**src/rtl/pri_pkg.sv**
```systemverilog
// Shared types and helpers for the priority grant path.
// Holds the FSM encoding, one-hot helper and counter sizing.
package pri_pkg;

   typedef enum logic [1:0] {
      IDLE,
      GRANT,
      GAP
   } state_t;

   localparam int TIMEOUT_DEF = 16;
   localparam int CNT_W_DEF = $clog2(TIMEOUT_DEF);

   function automatic int cnt_width(input int t);
      cnt_width = $clog2(t);
   endfunction

   // Codes outside the line range give an all-zero vector.
   function automatic logic [31:0] onehot(
      input logic [31:0] code,
      input int n
   );
      logic [31:0] v;
      v = '0;
      if (code < 32'(n))
         v[code[4:0]] = 1'b1;
      onehot = v;
   endfunction

endpackage

```
**src/rtl/pri_pending_buf.sv**
```systemverilog
// One-entry holding register for the next code.
// load fills the slot, take empties it.
import pri_pkg::*;

module pri_pending_buf #(
   parameter int W = 2
) (
   input  logic         clk,
   input  logic         rst,
   input  logic         load,
   input  logic         take,
   input  logic [W-1:0] din,
   output logic         valid,
   output logic [W-1:0] data
);

   always_ff @(posedge clk) begin
      if (rst) begin
         valid <= 1'b0;
         data  <= '0;
      end else if (load) begin
         valid <= 1'b1;
         data  <= din;
      end else if (take) begin
         valid <= 1'b0;
      end
   end

endmodule

```
**src/rtl/pri_decoder_grant.sv**
```systemverilog
// Turns encoder codes into a held, registered one-hot grant.
// A grant ends on ack or timeout and is always followed by one idle gap.
import pri_pkg::*;

module pri_decoder_grant #(
   parameter int N       = 4,
   parameter int W       = 2,
   parameter int TIMEOUT = 16
) (
   input  logic         clk,
   input  logic         rst,
   input  logic         in_valid,
   input  logic [W-1:0] in_code,
   output logic         in_ready,
   output logic [N-1:0] grant,
   input  logic         ack,
   output logic         busy,
   output logic         timeout,
   output logic         bad_code
);

   localparam int CW = cnt_width(TIMEOUT);

   state_t         state;
   logic [CW-1:0]  cnt;
   logic [W-1:0]   code;
   logic           pvalid;
   logic [W-1:0]   pcode;
   logic           xfer;
   logic           good;
   logic           load;
   logic           take;

   assign in_ready = !pvalid & !rst;
   assign xfer     = in_valid & in_ready;
   assign good     = xfer & (32'(in_code) < 32'(N));
   assign load     = good & (state == GRANT);
   assign take     = (state == GAP) & pvalid;
   assign busy     = (state != IDLE) | pvalid;

   pri_pending_buf #(
      .W(W)
   ) u_pend (
      .clk  (clk),
      .rst  (rst),
      .load (load),
      .take (take),
      .din  (in_code),
      .valid(pvalid),
      .data (pcode)
   );

   always_ff @(posedge clk) begin
      if (rst) begin
         state    <= IDLE;
         cnt      <= '0;
         code     <= '0;
         grant    <= '0;
         timeout  <= 1'b0;
         bad_code <= 1'b0;
      end else begin
         timeout  <= 1'b0;
         bad_code <= xfer & ~good;
         unique case (state)
            IDLE: begin
               if (good) begin
                  code  <= in_code;
                  cnt   <= '0;
                  grant <= N'(onehot(32'(in_code), N));
                  state <= GRANT;
               end
            end
            GRANT: begin
               // ack beats a timeout landing on the same cycle
               if (ack || cnt == CW'(TIMEOUT - 1)) begin
                  timeout <= ~ack;
                  grant   <= '0;
                  state   <= GAP;
               end else begin
                  cnt   <= cnt + CW'(1);
                  grant <= N'(onehot(32'(code), N));
               end
            end
            GAP: begin
               if (pvalid) begin
                  code  <= pcode;
                  cnt   <= '0;
                  grant <= N'(onehot(32'(pcode), N));
                  state <= GRANT;
               end else if (good) begin
                  code  <= in_code;
                  cnt   <= '0;
                  grant <= N'(onehot(32'(in_code), N));
                  state <= GRANT;
               end else begin
                  state <= IDLE;
               end
            end
            default: state <= IDLE;
         endcase
      end
   end

endmodule

```
**config.mk**
```make
export PLATFORM = ihp-sg13g2
export DESIGN_NAME = pri_decoder_grant
export DESIGN_NICKNAME = d
export VERILOG_FILES = /design/src/rtl/pri_pkg.sv /design/src/rtl/pri_pending_buf.sv /design/src/rtl/pri_decoder_grant.sv
export SDC_FILE = /design/constraint.sdc
export NUM_CORES = 1
export LEC_CHECK = 0
export ABC_AREA = 1
export BUFFER_PORTS_ARGS = -buffer_cell sg13g2_buf_2
export CAP_MARGIN = 20
export CORE_AREA = 20 20 83 86
export CTS_CLUSTER_DIAMETER = 200
export DETAILED_ROUTE_END_ITERATION = 10
export DIE_AREA = 0 0 103 106
export GPL_TIMING_DRIVEN = 0
export HOLD_SLACK_MARGIN = 0.06
export MAX_ROUTING_LAYER = Metal4
export PLACE_DENSITY = 0.65
export SETUP_SLACK_MARGIN = 0.05
export SLEW_MARGIN = 20
export SYNTH_ARGS = -nofsm -noshare
export SYNTH_HDL_FRONTEND = slang
export SYNTH_HIERARCHICAL = 1
export SYNTH_SLANG_ARGS = --single-unit
```
**constraint.sdc**
```tcl
create_clock -name clk -period 2.61 [get_ports clk]
set_input_delay 0.522 -clock clk [delete_from_list [all_inputs] [get_ports clk]]
set_output_delay 0.522 -clock clk [all_outputs]
set_load 0.02 [all_outputs]
```
-- Word-level counts from Yosys, hierarchy flattened
Index checks and enable logic that the tools add are counted.
- flip-flop bits (word level): 16
- input port bits: 6
- output and inout bits: 8
- word-level logic and storage cells: 66
- add/sub/neg operators: 1
- $lt $le $gt $ge: 6
- equality and inequality tests: 6
- multiplexer cells: 24
- bitwise logic cells: 8
- reductions and logical operators: 14
- operator list (kind ; number):
    4-bit two-way mux ; 6
    4-bit one-hot mux with 3 select lines ; 2
    2-bit by 6-bit < comparator with 1-bit output, second input constant ; 3
    2-bit two-way mux ; 4
    1-bit two-way mux ; 7
    1-bit demux with 2-bit select ; 3
    2-bit by 1-bit greater-or-equal comparator with 1-bit output, second input constant ; 3
    2-bit one-hot mux with 3 select lines ; 1
    2-bit nonzero test ; 3
    4-bit by 1-bit adder with 4-bit output, second input constant ; 1
    1-bit bitwise AND ; 4
    4-bit equality test, second input constant ; 1
    2-bit != test, second input constant ; 2
    2-bit one-hot mux with 2 select lines ; 1
    2-bit AND reduction ; 2
    1-bit logical AND ; 3
    1-bit NOT ; 3
    3-bit nonzero test ; 1
    3-bit OR reduction ; 1
    2-bit by 1-bit equality test with 1-bit output, second input constant ; 1
    2-bit equality test, second input constant ; 1
    1-bit logical NOT ; 2
    2-bit logical NOT ; 1
    2-bit by 1-bit != test with 1-bit output, second input constant ; 1
    other kinds (2) ; 2

-- Depth between registers and ports, before layout
Gate-level depths: netlist of the first run.
- word-level depth: 7
- gate-level depth with buffers: 9
- mapped depth without buffers: 9

-- Cells and area by module
The synthesis of the first run kept the hierarchy.
- modules (own cells, without submodules) (module ; instances ; cells each ; area an instance (µm²) ; seq. area each (µm²)):
    pri_decoder_grant ; 1 ; 117 ; 1480.6 ; 636.9
    pri_pending_buf ; 1 ; 14 ; 268.5 ; 147.0

-- Worst setup path before layout of the first run
OpenSTA, ideal clock, no wires.
- path type: in2reg
- start point: input rst
- end point: register grant[2]
- setup time: 0.120 ns
- arrival time: 1.080 ns
- data required time: 2.490 ns
- setup slack: 1.409 ns
- cell stages on the path: 9
- path buffers: 0
- cells stage by stage: nor2_2 -> nand2_2 -> nor2_1 -> inv_1 -> nor2_1 -> nand2_1 -> nand3_1 -> nor2_1 -> nor2_1
- longest elaborated chain between the ends: 6
- ends and longest elaborated chain (what ; line ; text):
    start, declared ; pri_decoder_grant.sv:11 ; input logic rst,
    1-bit logical NOT ; pri_decoder_grant.sv:34 ; assign in_ready = !pvalid & !rst;
    1-bit bitwise AND ; pri_decoder_grant.sv:34 ;
    1-bit bitwise AND ; pri_decoder_grant.sv:35 ; assign xfer = in_valid & in_ready;
    4-bit two-way mux (2 in series) ; - ;
    4-bit one-hot mux with 3 select lines ; - ;
    end signal, assigned ; pri_decoder_grant.sv:69 ; grant <= N'(onehot(32'(in_code), N));
    end signal, assigned ; pri_decoder_grant.sv:81 ; grant <= N'(onehot(32'(code), N));
    end signal, assigned ; pri_decoder_grant.sv:88 ; grant <= N'(onehot(32'(pcode), N));
    end, declared ; pri_decoder_grant.sv:15 ; output logic [N-1:0] grant,
Several ways; a longest one is shown, not always the timed one.
A chain may end at the register's enable or synchronous reset.

-- Worst setup path in the final report of the first run
- start point: input rst
- end point: output in_ready
- longest elaborated chain between the ends: 2
- ends and longest elaborated chain (what ; line ; text):
    1-bit logical NOT ; pri_decoder_grant.sv:34 ;
    1-bit bitwise AND ; pri_decoder_grant.sv:34 ;
    end, declared ; pri_decoder_grant.sv:14 ; output logic in_ready,
No other way between the ends.

==> results.sh, run 1 <==
export IMPL_r2r_setup_slack_ps=1610
export IMPL_antenna_found_initial=0
export IMPL_status="finished clean"
export IMPL_cts_tree="built"
export IMPL_required_ps=2090
export IMPL_rsz0062_at_grt="no"
export IMPL_yosysSeqAreaShare_pct=44.8
export IMPL_metal3_usage_pct=6.95
export IMPL_stdcell_area_sq_um=2010
export IMPL_grt_overflow=0
export IMPL_num_io_pins=14
export IMPL_p_per_area_nw_per_um2=237
export IMPL_end_kind="output port"
export IMPL_leakagePower_nw=116
export IMPL_slew_headroom_pct=90.6
export IMPL_fill_cells=228
export IMPL_drtIter0Drc=32
export IMPL_die_h_um=106
export IMPL_syn_to_final_growth_pct=15.0
export IMPL_drv_fanout=0
export IMPL_skew_ps=6.67
export IMPL_timing_hold_ws_ps=305
export IMPL_layout_min_cycle_time_ps=1360
export IMPL_ys_flop_type="dfrbpq_1"
export IMPL_layoutNonFillerInstCount=163
export IMPL_place_hpwl_um=2330
export IMPL_core_area_sq_um=3770
export IMPL_synth_area_sq_um=1750
export IMPL_cts_setup_buffers=0
export IMPL_crit_type="in2out"
export IMPL_place_ws_ps=1210
export IMPL_finalHoldViolCount=0
export IMPL_grt_max_degree=9
export IMPL_drv_slew=0
export IMPL_cts_buffers=5
export IMPL_die_area_sq_um=10900
export IMPL_fmax_mhz=735
export IMPL_setup_violations=0
export IMPL_worst_pin_slew_ps=236
export IMPL_postLayoutCoreUtil_pct=53.3
export IMPL_rows=16
export IMPL_ctsHoldBuffers=0
export IMPL_dpl_cell_area_sq_um=1970
export IMPL_placed_cells=158
export IMPL_syn_mean_instance_area_sq_um=13.4
export IMPL_clock_sinks=16
export IMPL_arrival_ps=840
export IMPL_grt_total_usage_pct=5.82
export IMPL_cts_root_buf="buf_2"
export IMPL_routed_via_density=5.11
export IMPL_ys_types=21
export IMPL_start_kind="input port"
export IMPL_antenna_left=0
export IMPL_vdd_drop_max_v=0.00222
export IMPL_via_count=833
export IMPL_wl_per_cell_um=17.5
export IMPL_use_metal2_pct=10.1
export IMPL_fin_ws_ps=1250
export IMPL_multi_input_area_sq_um=811
export IMPL_fin_setup_tns_ps=0
export IMPL_port_buffers=12
export IMPL_diodes=0
export IMPL_clk_latency_ps=180
export IMPL_place_congestion=0.578
export IMPL_crit_path_max_fanout=8
export IMPL_power_mw=0.476
export IMPL_min_path_type="reg2reg"
export IMPL_clk_path_buf_depth=2
export IMPL_fin_crit_sh_pct=52.1
export IMPL_clkTransAtPathRegs_ps=50
export IMPL_first_pass_iters=4
export IMPL_drc=0
export IMPL_metal4_usage_pct=0
export IMPL_layout_commonest_cell="nor2_1"
export IMPL_fin_nets=171
export IMPL_die_x_um=103
export IMPL_mostFrequentLayoutCells="nor2_1, nand2_1, buf_2, dfrbpq_1, tiehi"
export IMPL_grt_pass1_vias=904
export IMPL_htree_levels=2
export IMPL_start_util_pct=46.3
export IMPL_post_cts_resized=0
export IMPL_syn_inst=131
export IMPL_drive_gt1_share_pct=24.5
export IMPL_seq_area_sq_um=784
export IMPL_drv_cap=0
export IMPL_drt_total_wl_um=2860
export IMPL_yosys_warnings=4
export IMPL_num_tap_cells=0
export IMPL_grt_pass1_wl_um=4870
export IMPL_top_usage_layer="Metal2"
export IMPL_ys_seq_elements=16
==> logic make-up after synthesis <==
kind of cell | synth area share [%]
flops | 44.8
simple gates | 36.7
other cells | 1.24
compound gates | 9.65
buf+inv | 7.57
==> layout make-up <==
class / instances / share of cell area, %
tie: 17 / 6.13
inverter: 20 / 6.22
multi-input combinational: 91 / 40.3
sequential: 16 / 39.0
clock buffer: 5 / 2.25
timing repair buffer: 13 / 5.77
buffer: 1 / 0.361
==> Yosys cell counts, types with 2 or more instances <==
cell type  number  area (sq um)
nor3_1          6          54.4
inv_2           3          21.8
inv_4           2          21.8
a21oi_1         9          81.6
o21ai_1         8          72.6
nand2_1        18           131
nor3_2          2          32.7
tiehi           2          14.5
dfrbpq_1       16           784
nor2_1         22           160
nand3_1         7          63.5
inv_1          15          81.6
nor2_2          7          76.2
nor2b_2         2          25.4
nand2_2         6          65.3
==> power by group <==
| part | internal [mW] | switching [mW] |
|---|---|---|
| registers | 0.340 | 0.00415 |
| logic | 0.0152 | 0.0284 |
| clock network | 0.0378 | 0.0512 |
==> sequential cells by signal (all words and copies together) (netlist names) <==
| name | count |
|---|---|
| u_pend/valid | 1 |
| grant | 4 |
| u_pend/data | 2 |
| state | 2 |
| cnt | 4 |
| code | 2 |
| timeout | 1 |
==> worst max-delay path: stages <==
cell    delay (ps)
buf_2          120
nor2_2          80
buf_2          110
==> final timing paths <==
check / start / end / depth (start not counted)
min reg2reg: cnt[1] / cnt[1] / 2
min: cnt[1] / cnt[1] / 2
max reg2reg: u_pend/valid / grant[0] / 6
max: rst / in_ready / 3
==> metal layers <==
| layer | routed length [um] | share of wire [%] | vias up |
|---|---|---|---|
| Metal3 | 1350 | 47 | 8 |
| Metal2 | 1460 | 51 | 354 |
| Metal5 | 0 | 0 | - |
| Metal4 | 42 | 1.5 | 0 |
| Metal1 | - | - | 471 |
Note: power is estimated with default switching activity, not from simulation.
==> inputs of run 2 (changes only) <==
- PLACE_DENSITY: 0.65 -> 0.68
- clock period: 2.61 -> 1.2 ns (I/O delays scaled with it)
==> run 2 against run 1 <==
Net effect: register-to-register slack lost 1400 ps; power grew 120%; core utilization is the same; flip-flop and latch count is the same; combinational power grew 120%; setup slack lost 1100 ps; design area is the same; worst hold slack lost 68 ps; critical path depth grew 4; first-iteration DRC count shrank 6.3%; clock power grew 120%; critical endpoint is now grant[2].
==> results.sh, run 2 (synthesis results as in run 1) <==
export IMPL_fmax_mhz=997
export IMPL_start_util_pct=46.3
export IMPL_rows=16
export IMPL_clk_path_buf_depth=2
export IMPL_routed_via_density=5.22
export IMPL_wl_metal3_um=1240
export IMPL_clkTransAtPathRegs_ps=50
export IMPL_routed_wl_metal4_um=109
export IMPL_diodes=0
export IMPL_path_delay_family="simple AND/OR/NAND/NOR gates"
export IMPL_worst_pin_slew_ps=238
export IMPL_grt_overflow=0
export IMPL_post_cts_resized=0
export IMPL_syn_to_final_growth_pct=15.0
export IMPL_finalHoldViolCount=0
export IMPL_die_h_um=106
export IMPL_core_area_sq_um=3770
export IMPL_cts_setup_buffers=0
export IMPL_worst_path_buf_inv=0
export IMPL_drv_fanout=0
export IMPL_p_per_area_nw_per_um2=517
export IMPL_wl_per_cell_um=17.7
export IMPL_place_congestion=0.598
export IMPL_slew_headroom_pct=90.5
export IMPL_ctsHoldBuffers=0
export IMPL_cts_root_buf="buf_2"
export IMPL_drv_cap=0
export IMPL_skew_ps=2.70
export IMPL_grt_max_degree=9
export IMPL_fin_crit_sh_pct=83.6
export IMPL_fin_ws_ps=197
export IMPL_clk_latency_ps=190
export IMPL_vdd_drop_max_v=0.00382
export IMPL_crit_type="reg2reg"
export IMPL_antenna_found_initial=0
export IMPL_place_ws_ps=109
export IMPL_layout_min_cycle_time_ps=1000
export IMPL_top_layer="Metal4"
export IMPL_die_area_sq_um=10900
export IMPL_wl_metal2_um=1540
export IMPL_required_ps=1280
export IMPL_htree_levels=2
export IMPL_num_io_pins=14
export IMPL_rsz0062_at_grt="no"
export IMPL_clock_sinks=16
export IMPL_layout_commonest_cell="nor2_1"
export IMPL_crit_path_max_fanout=5
export IMPL_drtIter0Drc=30
export IMPL_slowest_stage="nand3_1"
export IMPL_setup_violations=0
export IMPL_largestRegisters="cnt (4), grant (4)"
export IMPL_drt_total_wl_um=2890
export IMPL_die_x_um=103
export IMPL_end_kind="register"
export IMPL_drv_slew=0
export IMPL_arrival_ps=1080
export IMPL_fin_setup_tns_ps=0
export IMPL_leakagePower_nw=113
export IMPL_via_count=851
export IMPL_grt_total_usage_pct=5.87
export IMPL_first_pass_iters=4
export IMPL_cts_buffers=5
export IMPL_cts_tree="built"
export IMPL_drive_gt1_share_pct=24.5
export IMPL_antenna_left=0
export IMPL_fin_nets=171
export IMPL_grt_pass1_wl_um=4850
export IMPL_timing_hold_ws_ps=238
export IMPL_crit_chain="nand3_1, nand2_2, nor2_2, nand2_1, nand3_1, nor2_1, nor2_1"
export IMPL_place_hpwl_um=2320
export IMPL_status="finished clean"
export IMPL_grt_pass1_vias=866
export IMPL_start_kind="register"
export IMPL_max_stage_delay_ps=240
export IMPL_mostFrequentLayoutCells="nor2_1, nand2_1, buf_2, dfrbpq_1, tiehi"
export IMPL_port_buffers=12
export IMPL_drc=0
export IMPL_num_tap_cells=0
export IMPL_min_path_type="in2reg"
[run 2: cell counts in the layout (fill, tap and decap cells not counted)]
No cell type changed its count.
[run 2: power by group]
group          switching (mW)  internal (mW)  total, mW
Sequential            0.00913          0.739      0.748
Combinational          0.0611         0.0330     0.0941
Clock                   0.117         0.0822      0.199
[run 2: stage by stage]
step,area (sq um),utilization [%],cells,power [mW]
final,2010,53.3,163,1.04
after global routing,2010,53.3,163,1.09
after global placement,1960,51.9,157,0.850
after CTS,2010,53.3,163,1.05
after detailed placement,1970,52.1,158,0.853
after floorplan,1850,-,145,0.821
[run 2: worst paths after layout]
kind	start	to	slack, ps	cells after the start
setup / recovery	u_pend/valid	grant[2]	200	7
hold / removal	in_code[1]	u_pend/data[1]	240	3
setup reg to reg	u_pend/valid	grant[2]	200	7
hold reg to reg	cnt[1]	cnt[1]	300	2
[run 2: metal layers]
layer   vias up  GRT usage, %
Metal1      472             -
Metal2      356          11.2
Metal3       23          6.29
Metal4        0             0
Metal5        -             -
[run 2: tightest hold or removal path: stages]
cell and delay [ps]:
buf_2 70, nor2_2 60, nor3_2 30
[run 2: cell type report]
class | count | area [sq um]
multi-input combinational | 91 | 811
fill | 240 | 1760
buffer | 1 | 7.26
sequential | 16 | 784
tie | 17 | 123
inverter | 20 | 125
timing repair buffer | 13 | 116
clock buffer | 5 | 45.4
